$ cat src/rtl/inst_encoder.sv
// inst_encoder: packs decoded instruction fields into 32-bit words in the
// decoder's field format and writes them sequentially into instruction memory,
// starting at BASE_ADDR. Used for program load and self-test images.
//
// Ports:
//   clk_i, rst_n_i          clock (rising edge), async active-low reset
//   start_i                 begin a load session (honoured in idle only)
//   valid_i / ready_o       field tuple handshake
//   last_i                  tuple is the final word of the session
//   alu_i .. ram_addr_i     decoded instruction fields
//   wr_en_o/addr_o/data_o   instruction memory write port (addr/data registered)
//   busy_o                  session in progress
//   done_o                  one-cycle pulse at session end
//   count_o                 words written this session
//   err_o                   address space exhausted before last_i
module inst_encoder #(
  parameter int unsigned ADDR_W    = 8,
  parameter int unsigned BASE_ADDR = 0,
  parameter int unsigned END_ADDR  = 255,
  // Opcode/flag encodings shared with the decoder.
  parameter logic [7:0]  MOVEIN    = 8'h0C,
  parameter logic        IMM_YES   = 1'b1
) (
  input  logic              clk_i,
  input  logic              rst_n_i,
  input  logic              start_i,
  input  logic              valid_i,
  output logic              ready_o,
  input  logic              last_i,
  input  logic [7:0]        alu_i,
  input  logic [1:0]        pc_i,
  input  logic [1:0]        reg_i,
  input  logic              imm_i,
  input  logic              mem_i,
  input  logic [4:0]        reg_addr_1_i,
  input  logic [4:0]        reg_addr_2_i,
  input  logic [4:0]        reg_addr_3_i,
  input  logic [7:0]        imm_data_i,
  input  logic [15:0]       ram_addr_i,
  output logic              wr_en_o,
  output logic [ADDR_W-1:0] wr_addr_o,
  output logic [31:0]       wr_data_o,
  output logic              busy_o,
  output logic              done_o,
  output logic [ADDR_W:0]   count_o,
  output logic              err_o
);

  localparam logic [ADDR_W-1:0] BaseAddr = ADDR_W'(BASE_ADDR);
  localparam logic [ADDR_W-1:0] EndAddr  = ADDR_W'(END_ADDR);
  localparam logic [ADDR_W:0]   CountOne = (ADDR_W + 1)'(1);

  typedef enum logic [1:0] {StIdle, StLoad, StWrite, StDone} state_e;

  state_e              state_q, state_d;
  logic [ADDR_W-1:0]   addr_q, addr_d;
  logic [ADDR_W-1:0]   wr_addr_q, wr_addr_d;
  logic [31:0]         wr_data_q, wr_data_d;
  logic                last_q, last_d;
  logic [ADDR_W:0]     count_q, count_d;
  logic                err_q, err_d;
  logic [31:0]         packed_word;

  // Field packing; unused bits stay zero. Opcode legality is not checked.
  always_comb begin
    packed_word        = '0;
    packed_word[31:18] = {alu_i, pc_i, reg_i, imm_i, mem_i};
    if (imm_i != IMM_YES) begin
      packed_word[17:13] = reg_addr_1_i;
      packed_word[12:8]  = reg_addr_2_i;
      packed_word[7:3]   = reg_addr_3_i;
    end else if (alu_i == MOVEIN) begin
      packed_word[17:2] = ram_addr_i;
    end else begin
      packed_word[17:10] = imm_data_i;
      packed_word[9:5]   = reg_addr_1_i;
      packed_word[4:0]   = reg_addr_2_i;
    end
  end

  always_comb begin
    state_d   = state_q;
    addr_d    = addr_q;
    wr_addr_d = wr_addr_q;
    wr_data_d = wr_data_q;
    last_d    = last_q;
    count_d   = count_q;
    err_d     = err_q;
    unique case (state_q)
      StIdle: begin
        if (start_i) begin
          state_d = StLoad;
          addr_d  = BaseAddr;
          count_d = '0;
          err_d   = 1'b0;
        end
      end
      StLoad: begin
        // ready_o is high throughout this state, so valid_i alone is an accept.
        if (valid_i) begin
          wr_data_d = packed_word;
          wr_addr_d = addr_q;
          last_d    = last_i;
          state_d   = StWrite;
        end
      end
      StWrite: begin
        count_d = count_q + CountOne;
        if (last_q) begin
          state_d = StDone;
        end else if (addr_q == EndAddr) begin
          // Never wrap: running out of space ends the session with an error.
          err_d   = 1'b1;
          state_d = StDone;
        end else begin
          addr_d  = addr_q + 1'b1;
          state_d = StLoad;
        end
      end
      StDone: begin
        state_d = StIdle;
      end
      default: begin
        state_d = StIdle;
      end
    endcase
  end

  always_ff @(posedge clk_i or negedge rst_n_i) begin
    if (!rst_n_i) begin
      state_q   <= StIdle;
      addr_q    <= BaseAddr;
      wr_addr_q <= '0;
      wr_data_q <= '0;
      last_q    <= 1'b0;
      count_q   <= '0;
      err_q     <= 1'b0;
    end else begin
      state_q   <= state_d;
      addr_q    <= addr_d;
      wr_addr_q <= wr_addr_d;
      wr_data_q <= wr_data_d;
      last_q    <= last_d;
      count_q   <= count_d;
      err_q     <= err_d;
    end
  end

  // Strobes decode straight from the state register, so reset clears them at once.
  assign ready_o   = (state_q == StLoad);
  assign wr_en_o   = (state_q == StWrite);
  assign done_o    = (state_q == StDone);
  assign busy_o    = (state_q != StIdle);
  assign wr_addr_o = wr_addr_q;
  assign wr_data_o = wr_data_q;
  assign count_o   = count_q;
  assign err_o     = err_q;

endmodule
$ cat config.mk
export PLATFORM = asap7
export DESIGN_NAME = inst_encoder
export DESIGN_NICKNAME = d
export VERILOG_FILES = /design/src/rtl/inst_encoder.sv
export SDC_FILE = /design/constraint.sdc
export NUM_CORES = 1
export LEC_CHECK = 0
export BUFFER_PORTS_ARGS = -buffer_cell BUFx4_ASAP7_75t_R
export CAP_MARGIN = 40
export CORE_MARGIN = 1
export CORE_UTILIZATION = 45
export CORNER = TC
export DETAILED_ROUTE_END_ITERATION = 6
export PLACE_DENSITY = 0.71
export SYNTH_ARGS = -nofsm -noshare
export SYNTH_HDL_FRONTEND = slang
export SYNTH_SLANG_ARGS = --single-unit
$ cat constraint.sdc
# times in ps, capacitances in fF
create_clock -name clk_i -period 361 [get_ports clk_i]
set_input_delay 36.1 -clock clk_i [delete_from_list [all_inputs] [get_ports clk_i]]
set_output_delay 36.1 -clock clk_i [all_outputs]
set_load 1 [all_outputs]
==> results.md, run 1 <==
- Total number of vias: 4,066
- Router iterations before antenna repair: 4
- Worst path top cell family by delay: flip-flops
- Cell Int Power: 0.594 mW
- Count of input and output buffers: 111
- Number of buffers on the longest clock path: 2
- Wire length of the first global-routing pass: 1810 um
- Hold Crit Class: input pin to async pin
- CP endpoint kind: output port
- Placeable core region: 108 um2
- Sum Neg Setup Slack: 0 ps
- Global router's overall resource usage: 0.0863
- Final Cycle Share: 0.878
- Register-to-register setup slack: 71 ps
- RSZ-0062 raised after global routing: no
- Max-slew violation count: 0
- Total of warnings raised by yosys: 1
- First DRT Iteration DRCs: 113
- Total wire length: 1120 um
- Chip width: 12.6 um
- Post-cts gate resize count: 0
- Power density over the cells: 13,500 nW/um2
- Leading cell types in the layout, fill and taps excluded: 111 x BUFx4_ASAP7_75t_R, 73 x INVx1_ASAP7_75t_R, 61 x DFFASRHQNx1_ASAP7_75t_R, 61 x TIEHIx1_ASAP7_75t_R, 30 x AO21x1_ASAP7_75t_R
- Root Buffer: BUFx2_ASAP7_75t_R
- Final weighted congestion in routability-driven placement: 0.541
- Antenna Violating Nets Remaining: 0
- Largest area contributor in the synthesized netlist: DFFASRHQNx1_ASAP7_75t_R
- H-tree Lvls: 3
- Power share of the sequential group: 0.365
- Placed Cells: 600
- Clock sink total: 61
- Worst Path Arrival: 281 ps
- Overflow left after global routing: 0
- Slowest cell on the critical path: DFFASRHQNx1_ASAP7_75t_R
- Switching Power: 0.319 mW
- Fraction of layout cells with a size suffix above 1: 0.369
- Fmax: 3160 MHz
- Full die area: 158 um2
- Headroom to the max-slew limit: 0.402
- Syn avg cell area: 0.136 um2
- Num CTS Buffers: 9
- Library cells used by synthesis: 36
- Run status: complete, but fails checks
- Portion of total power attributed to combinational logic: 0.484
- Count of buffer and inverter cells on the critical path: 3
- HPWL reported at the end of detailed placement: 834 um
- Ys flop type: DFFASRHQNx1_ASAP7_75t_R
- Final-report hold violation count: 2
- Non-filler instance count after layout: 629
- Path depth of the worst reg2reg path: 3
- Register area share after synthesis: 0.460
- Final Net Count: 607
- Worst-case hold slack: -3.45 ps
- Switching fraction of total power: 0.349
- N_diodes: 0
- Worst r2r dst: wr_data_o[9]$_DFFE_PN0P_
- Largest net degree at the start of global routing: 62
- Post-route worst setup slack: 44.2 ps
- Worst Max-Slew Pin Slew: 191 ps
- Clock period minus final worst setup slack: 317 ps
- Max capacitance violation total: 0
- Largest fanout of any net on the critical path: 12
- Number of placement rows: 38
- FF+latch count, synth: 61
- Clk network pwr share: 0.151
- CTS tree: built
- Critical Path Start: state_q[1]$_DFFE_PN0P_
- Leading cell type in the layout, fill and taps excluded: BUFx4_ASAP7_75t_R
- Number of remaining DRC errors: 0
- Clock latency on the worst-skew pair: 61 ps
- Post-synth ARST share: 1.00
- Die height: 12.6 um
- Routed len/inst: 1.78 um
- Data required time of the critical path: 325 ps
- Setup slack at placement: 73.0 ps
- Clk_skew: 4.60 ps
- Source of the worst register-to-register timing path: state_q[1]$_DFFE_PN0P_
- Worst VDD drop: 5.88 mV
- Sequence of cells on the critical path: INVx2 -> NAND2x2 -> INVx3 -> BUFx4
- Via density per instance: 6.46
- Area growth, synth to finish: 34.4%
- Clock edge transition at the registers on the reported setup and hold paths: 28 ps
- Cell leakage power: 50.4 nW
- Category of the most critical setup path: flip-flop to output port
- Post-Synthesis Cell Area: 50.3 um2
- Largest stage delay on the critical path: 98 ps
- Setup-failing EPs final: 0
- Leading cell types by total area after synthesis: DFFASRHQNx1_ASAP7_75t_R 46%, INVx1_ASAP7_75t_R 6.3%, AO21x1_ASAP7_75t_R 5.2%
- Number of placed I/O pins: 112
- Startpoint kind of the worst setup timing path: flip-flop
- Share of the synthesized area in the top cell type: 0.460
- Vias in the first global route: 3,916
- Syn Inst Count: 371
- Starting utilization of the core area: 0.465
- Violations in the final reports: hold timing
==> Yosys cell counts (2+ instances only) <==
| cell type | count |
|---|---|
| NOR2x1_ASAP7_75t_R | 8 |
| OR3x2_ASAP7_75t_R | 2 |
| AND4x1_ASAP7_75t_R | 5 |
| NAND2x1_ASAP7_75t_R | 25 |
| AOI22x1_ASAP7_75t_R | 13 |
| AO221x1_ASAP7_75t_R | 3 |
| BUFx3_ASAP7_75t_R | 8 |
| AND2x2_ASAP7_75t_R | 19 |
| AOI21x1_ASAP7_75t_R | 15 |
| AND5x1_ASAP7_75t_R | 4 |
| DFFASRHQNx1_ASAP7_75t_R | 61 |
| OAI21x1_ASAP7_75t_R | 9 |
| INVx1_ASAP7_75t_R | 73 |
| OR3x1_ASAP7_75t_R | 4 |
| INVx2_ASAP7_75t_R | 2 |
| BUFx4f_ASAP7_75t_R | 2 |
| AND3x1_ASAP7_75t_R | 11 |
| OR2x2_ASAP7_75t_R | 6 |
| OA21x2_ASAP7_75t_R | 24 |
| BUFx2_ASAP7_75t_R | 10 |
| OR4x1_ASAP7_75t_R | 5 |
| OR5x1_ASAP7_75t_R | 17 |
| AO21x1_ASAP7_75t_R | 30 |
| AO32x1_ASAP7_75t_R | 3 |
==> registers in the layout, indices dropped and copies added (netlist names) <==
register   count
err_o          1
state_q        2
wr_addr_o      8
last_q         1
count_o        9
wr_data_o     32
addr_q         8
==> logic make-up after synthesis <==
family	after synthesis	synth area share
and+or+nand+nor	111	0.214
AOI/OAI and AO/OA	101	0.222
DFF	61	0.460
buffers and inverters	97	0.103
other	1	0.000870
==> layout make-up <==
type,instances,area [um2]
clock buffers,15,1.53
fillers,583,40.5
inverters,76,3.38
multi-input cells,212,21.9
flip-flops and latches,61,23.1
well taps,76,2.22
tie cells,61,2.67
repair buffers,128,12.7
==> worst max-delay path by stage <==
stage | endpoint | depth (start not counted) | slack (ps)
final | wr_en_o | 4 | 44
after floorplan | addr_q[5]$_DFFE_PN0P_ | 5 | 111
after global routing | wr_en_o | 4 | 31
after CTS | wr_en_o | 4 | 43
after global placement | wr_data_o[8]$_DFFE_PN0P_ | 3 | 80
after detailed placement | wr_data_o[9]$_DFFE_PN0P_ | 3 | 73
==> routing by layer <==
layer / wire length [um] / track usage / vias to the layer above / share of wire
M1: - / - / 1544 / -
M2: 386 / 0.175 / 2175 / 0.35
M3: 530 / 0.163 / 277 / 0.47
M4: 138 / 0.0505 / 70 / 0.12
M5: 61 / 0.0389 / 0 / 0.055
M6: 0 / 0 / 0 / 0
M7: 0 / 0 / - / 0
==> stage by stage <==
stage               total power, mW  utilization  hold slack, ps  area (um2)
floorplan                     0.606            -            14.9        52.9
global route                  0.951        0.626            4.59        67.6
global placement              0.778        0.602            57.2        65.0
finish                        0.913        0.626           -3.45        67.6
CTS                           0.917        0.617          0.0208        66.6
detailed placement            0.782        0.602            57.1        65.0
==> power by group through the flow <==
stage	clock (mW)	combinational [mW]	sequential, mW
final	0.138	0.442	0.333
after global routing	0.146	0.466	0.339
after CTS	0.139	0.445	0.333
after detailed placement	0	0.443	0.339
after global placement	0	0.439	0.339
after floorplan	0	0.278	0.329
==> repair_timing <==
item,in CTS,in global routing
endpoints found under the hold margin,9,13
setup buffers,0,0
hold buffers,1,13
(Power assumes the default switching activity.)
==> run 2, diff against run 1 <==
BUFFER_PORTS_ARGS = -buffer_cell BUFx2_ASAP7_75t_R   (was -buffer_cell BUFx4_ASAP7_75t_R)
CORE_MARGIN = 0.75   (was 1)
SLEW_MARGIN = 20   (was default)
==> results.md, run 2 (same netlist as run 1, synthesis figures left out) <==
- Cell leakage power: 44.9 nW (was 50.4 nW)
- HPWL reported at the end of detailed placement: 783 um (was 834 um)
- Worst-case hold slack: 0.846 ps (was -3.45 ps)
- Number of buffers on the longest clock path: 2 (unchanged)
- Total number of vias: 4,096 (was 4,066)
- Wire length on M3: 535 um (was 530 um)
- Clk_skew: 5.23 ps (was 4.60 ps)
- Final Cycle Share: 0.868 (was 0.878)
- CP endpoint kind: output port (unchanged)
- Final weighted congestion in routability-driven placement: 0.534 (was 0.541)
- Number of placement rows: 38 (unchanged)
- Worst Max-Slew Pin Slew: 128 ps (was 191 ps)
- Antenna Violating Nets Remaining: 0 (unchanged)
- Root Buffer: BUFx2_ASAP7_75t_R (unchanged)
- H-tree Lvls: 3 (unchanged)
- Worst VDD drop: 5.87 mV (was 5.88 mV)
- Number of buffers inserted by post-CTS setup repair: 0 (unchanged)
- Final-report hold violation count: 0 (was 2)
- Setup slack at placement: 79.2 ps (was 73.0 ps)
- Leading cell type in the layout, fill and taps excluded: BUFx2_ASAP7_75t_R (was BUFx4_ASAP7_75t_R)
- Starting utilization of the core area: 0.465 (unchanged)
- Data required time of the critical path: 325 ps (about the same)
- Vias in the first global route: 4,001 (was 3,916)
- Largest fanout of any net on the critical path: 12 (unchanged)
- Wire length of the first global-routing pass: 1780 um (was 1810 um)
- Full die area: 146 um2 (was 158 um2)
- Category of the most critical setup path: flip-flop to output port (unchanged)
- Total placed instance area: 61.9 um2 (was 65.0 um2)
- Fraction of layout cells with a size suffix above 1: 0.380 (was 0.369)
- Setup-failing EPs final: 0 (unchanged)
- Clock edge transition at the registers on the reported setup and hold paths: 31 ps (was 28 ps)
- Post-route M2 wirelength: 369 um (was 386 um)
- Router iterations before antenna repair: 3 (was 4)
- Placed Cells: 601 (was 600)
- Startpoint kind of the worst setup timing path: flip-flop (unchanged)
- Highest routed layer: M6 (was M5)
- Clock sink total: 61 (unchanged)
- Non-filler instance count after layout: 639 (was 629)
- Global router's overall resource usage: 0.0925 (was 0.0863)
- Overflow left after global routing: 0 (unchanged)
- Hold Crit Class: input pin to async pin (unchanged)
- Max-slew violation count: 0 (unchanged)
- Max capacitance violation total: 0 (unchanged)
- Headroom to the max-slew limit: 0.599 (was 0.402)
- Run status: completed (was complete, but fails checks)
- Chip width: 12.1 um (was 12.6 um)
- Final Net Count: 617 (was 607)
- Placeable core region: 108 um2 (unchanged)
- Area growth, synth to finish: 29.5% (was 34.4%)
- Count of input and output buffers: 111 (unchanged)
- Power density over the cells: 13,300 nW/um2 (was 13,500 nW/um2)
- Number of remaining DRC errors: 0 (unchanged)
- Sum Neg Setup Slack: 0 ps (unchanged)
- Clock latency on the worst-skew pair: 62 ps (was 61 ps)
- Via density per instance: 6.41 (was 6.46)
- Number of placed I/O pins: 112 (unchanged)
- M4 routed WL: 126 um (was 138 um)
- Worst Path Arrival: 277 ps (was 281 ps)
- CTS tree: built (unchanged)
- Post-route worst setup slack: 47.6 ps (was 44.2 ps)
- Fmax: 3190 MHz (was 3160 MHz)
- Num CTS Buffers: 9 (unchanged)
- Largest net degree at the start of global routing: 62 (unchanged)
- RSZ-0062 raised after global routing: no (unchanged)
- Filler Cells Inserted: 610 (was 583)
- Total wire length: 1080 um (was 1120 um)
- Post-Layout Inst Area: 65.1 um2 (was 67.6 um2)
- Clock period minus final worst setup slack: 313 ps (was 317 ps)
- Power, Total: 0.865 mW (was 0.913 mW)
- Number of flip-flops under the largest register name: 32 (unchanged)
- Routed len/inst: 1.69 um (was 1.78 um)
- Leading cell types in the layout, fill and taps excluded: 143 x BUFx2_ASAP7_75t_R, 73 x INVx1_ASAP7_75t_R, 61 x DFFASRHQNx1_ASAP7_75t_R, 61 x TIEHIx1_ASAP7_75t_R, 30 x AO21x1_ASAP7_75t_R (was 111 x BUFx4_ASAP7_75t_R, 73 x INVx1_ASAP7_75t_R, 61 x DFFASRHQNx1_ASAP7_75t_R, 61 x TIEHIx1_ASAP7_75t_R, 30 x AO21x1_ASAP7_75t_R)
- N_diodes: 0 (unchanged)
- First DRT Iteration DRCs: 83 (was 113)
- Final design utilization: 0.603 (was 0.626)
- Die height: 12.1 um (was 12.6 um)
==> run 2: final timing paths <==
check / start / endpoint / slack, ps / cells past startpoint
min in group clk_i: imm_data_i[2] / wr_data_o[12]$_DFFE_PN0P_ / 7 / 4
max in group asynchronous: rst_n_i / wr_data_o[29]$_DFFE_PN0P_ / 311 / 3
max: state_q[1]$_DFFE_PN0P_ / wr_en_o / 48 / 4
max reg2reg: state_q[1]$_DFFE_PN0P_ / wr_data_o[26]$_DFFE_PN0P_ / 75 / 4
min reg2reg: wr_data_o[7]$_DFFE_PN0P_ / wr_data_o[7]$_DFFE_PN0P_ / 56 / 1
min: rst_n_i / count_o[6]$_DFFE_PN0P_ / 0.8 / 3
==> run 2: what timing repair did <==
item | CTS | global route
gates resized for setup | 0 | 0
endpoints found under the setup margin | 0 | 0
hold endpoints to repair | 74 | 8
hold buffers | 14 | 9
==> run 2: per-layer routing <==
layer / track usage / vias up
M4: 0.0394 / 63
M2: 0.196 / 2187
M1: - / 1564
M5: 0.0391 / 2
M6: 0 / 0
M3: 0.182 / 280
M7: 0 / -
==> run 2: power by group <==
part	total [mW]	switching (mW)	internal, mW	leakage (nW)
clock network	0.141	0.0723	0.0688	1.88
registers	0.334	0.0478	0.286	10.1
logic	0.390	0.202	0.188	32.9
==> run 2: cell type report <==
class                   instances  area, um2  area share
flip-flops and latches         61       23.1       0.355
multi-input cells             212       21.9       0.337
repair buffers                138       10.2       0.157
inverters                      76       3.38      0.0519
tie cells                      61       2.67      0.0410
well taps                      76       2.22      0.0340
clock buffers                  13       1.41      0.0217
clock inverters                 2      0.160     0.00246
==> run 2: critical path: stages (launching register included) <==
cell	delay (ps)
DFFASRHQNx1_ASAP7_75t_R	101
INVx2_ASAP7_75t_R	32
NAND2x2_ASAP7_75t_R	31
INVx3_ASAP7_75t_R	23
BUFx2_ASAP7_75t_R	26
==> run 3, diff against run 2 <==
clock period = 395 ps   (was 361 ps; I/O delays follow)
==> results.md, run 3 (same netlist as run 1, synthesis figures left out) <==
- Post-cts gate resize count: 0 (unchanged)
- Chip width: 12.1 um (unchanged)
- Vias in the first global route: 3,908 (was 4,001)
- Leading cell type in the layout, fill and taps excluded: BUFx2_ASAP7_75t_R (unchanged)
- CTS tree: built (unchanged)
- Path depth of the worst reg2reg path: 3 (was 4)
- Headroom to the max-slew limit: 0.571 (was 0.599)
- Number of placed I/O pins: 112 (unchanged)
- Largest fanout of any net on the critical path: 12 (unchanged)
- Num CTS Buffers: 9 (unchanged)
- Via density per instance: 6.40 (was 6.41)
- Clock latency on the worst-skew pair: 62 ps (about the same)
- Count of input and output buffers: 111 (unchanged)
- Antenna Violating Nets Remaining: 0 (unchanged)
- Data required time of the critical path: 356 ps (was 325 ps)
- Hold path startpoint: reg_addr_2_i[1]
- Cell Int Power: 0.501 mW (was 0.544 mW)
- H-tree Lvls: 3 (unchanged)
- Run status: completed (unchanged)
- Largest net degree at the start of global routing: 48 (was 62)
- Area growth, synth to finish: 28.8% (was 29.5%)
- Worst Max-Slew Pin Slew: 137 ps (was 128 ps)
- Number of flip-flops under the largest register name: 32 (unchanged)
- First DRT Iteration DRCs: 121 (was 83)
- Max-slew violation count: 0 (unchanged)
- Final design utilization: 0.600 (was 0.603)
- Overflow left after global routing: 0 (unchanged)
- Clk_skew: 4.75 ps (was 5.23 ps)
- N_diodes: 0 (unchanged)
- Die height: 12.1 um (unchanged)
- Portion of total power attributed to combinational logic: 0.448 (was 0.451)
- Source of the worst register-to-register timing path: state_q[1]$_DFFE_PN0P_ (unchanged)
- Fmax: 3180 MHz
- Number of remaining DRC errors: 0 (unchanged)
- Full die area: 146 um2 (unchanged)
- Final Cycle Share: 0.797
- Clock sink total: 61 (unchanged)
- Power share of the sequential group: 0.383 (was 0.386)
- Clock edge transition at the registers on the reported setup and hold paths: 30 ps (was 31 ps)
- Power density over the cells: 12,300 nW/um2 (was 13,300 nW/um2)
- Wire length of the first global-routing pass: 1770 um (was 1780 um)
- Total number of vias: 4,055 (was 4,096)
- Filler Cells Inserted: 574 (was 610)
- Starting utilization of the core area: 0.465 (unchanged)
- Critical Path Start: state_q[1]$_DFFE_PN0P_ (unchanged)
- Number of buffers inserted by post-CTS setup repair: 0 (unchanged)
- Setup-failing EPs final: 0 (unchanged)
- M4 routed WL: 123 um (was 126 um)
- Switching fraction of total power: 0.371 (was 0.372)
- Worst VDD drop: 5.41 mV (was 5.87 mV)
- CP endpoint kind: output port (unchanged)
- RSZ-0062 raised after global routing: no (unchanged)
- Startpoint kind of the worst setup timing path: flip-flop (unchanged)
- Placeable core region: 108 um2 (unchanged)
- Number of placement rows: 38 (unchanged)
- Cell leakage power: 44.6 nW (was 44.9 nW)
- Number of buffers on the longest clock path: 2 (unchanged)
- Fraction of layout cells with a size suffix above 1: 0.375 (was 0.380)
- Final-report hold violation count: 0 (unchanged)
- Max capacitance violation total: 0 (unchanged)
- Router iterations before antenna repair: 3 (unchanged)
- Clock period minus final worst setup slack: 315 ps
- Switching Power: 0.295 mW (was 0.322 mW)
- Worst hold path cell count: 3
- Leading cell types in the layout, fill and taps excluded: 136 x BUFx2_ASAP7_75t_R, 73 x INVx1_ASAP7_75t_R, 61 x DFFASRHQNx1_ASAP7_75t_R, 61 x TIEHIx1_ASAP7_75t_R, 30 x AO21x1_ASAP7_75t_R (was 143 x BUFx2_ASAP7_75t_R, 73 x INVx1_ASAP7_75t_R, 61 x DFFASRHQNx1_ASAP7_75t_R, 61 x TIEHIx1_ASAP7_75t_R, 30 x AO21x1_ASAP7_75t_R)
- Routed len/inst: 1.68 um (was 1.69 um)
- Post-route M2 wirelength: 390 um (was 369 um)
- Hold Crit Class: input pin to flip-flop (was input pin to async pin)
- Sum Neg Setup Slack: 0 ps (unchanged)
- Wire length on M3: 507 um (was 535 um)
- Global router's overall resource usage: 0.0912 (was 0.0925)
- Final weighted congestion in routability-driven placement: 0.536 (was 0.534)
- Count of hold-fix buffers inserted at cts: 15 (was 14)
- HPWL reported at the end of detailed placement: 801 um (was 783 um)
- Root Buffer: BUFx2_ASAP7_75t_R (unchanged)
- Final Net Count: 611 (was 617)
- Clk network pwr share: 0.170 (was 0.163)
- Total wire length: 1070 um (was 1080 um)
- Worst Path Arrival: 275 ps (was 277 ps)
- Category of the most critical setup path: flip-flop to output port (unchanged)
run 3: cell types whose count changed in the layout (fill, tap and decap cells not counted):
cell / change
INVx3_ASAP7_75t_R: +1
BUFx3_ASAP7_75t_R: +2
BUFx6f_ASAP7_75t_R: -1
BUFx8_ASAP7_75t_R: +2
BUFx10_ASAP7_75t_R: -1
INVx4_ASAP7_75t_R: -1
BUFx2_ASAP7_75t_R: -7
run 3: metal layers:
layer	part of all wire	GRT usage
M5	0.041	0.0343
M2	0.37	0.205
M7	0	0
M3	0.48	0.170
M6	0	0
M4	0.12	0.0424
run 3: cell type report:
type	count	area, um2	area share
clock buffer	14	1.56	0.0241
clock inverter	2	0.146	0.00225
inverter	76	3.38	0.0522
multi-input combinational	212	21.9	0.339
sequential	61	23.1	0.357
tap	76	2.22	0.0342
tie	61	2.67	0.0412
timing repair buffer	132	9.75	0.151
run 3: worst paths after layout:
path / slack, ps / to
worst min-delay path: 7 / wr_data_o[1]$_DFFE_PN0P_
min in group asynchronous: 16 / count_o[6]$_DFFE_PN0P_
worst min register to register: 56 / wr_data_o[16]$_DFFE_PN0P_
max in group asynchronous: 333 / wr_data_o[24]$_DFFE_PN0P_
worst max-delay path: 80 / wr_en_o
worst max register to register: 93 / wr_addr_o[5]$_DFFE_PN0P_
run 3: metrics by stage:
stage,std cells,hold WS (ps),cell area [um2],power (mW),setup WS (ps)
2_1_floorplan,431,18.3,52.9,0.554,145
3_3_place_gp,602,54.1,61.9,0.660,105
3_5_place_dp,602,54.6,61.9,0.664,103
4_1_cts,633,3.81,64.7,0.799,79.5
5_1_grt,634,0.132,64.8,0.830,66.7
6_report,634,6.90,64.8,0.796,80.2
run 3: power groups by stage:
stage | Sequential [mW] | Combinational (mW) | Clock, mW
finish | 0.305 | 0.356 | 0.135
global route | 0.309 | 0.378 | 0.143
CTS | 0.305 | 0.358 | 0.136
detailed placement | 0.310 | 0.354 | 0
global placement | 0.309 | 0.351 | 0
floorplan | 0.300 | 0.254 | 0
run 3: worst max-delay path, cell delays in order, from the launching register on:
cell,delay [ps]
DFFASRHQNx1_ASAP7_75t_R,99
INVx2_ASAP7_75t_R,31
NAND2x2_ASAP7_75t_R,31
INVx3_ASAP7_75t_R,23
BUFx2_ASAP7_75t_R,27
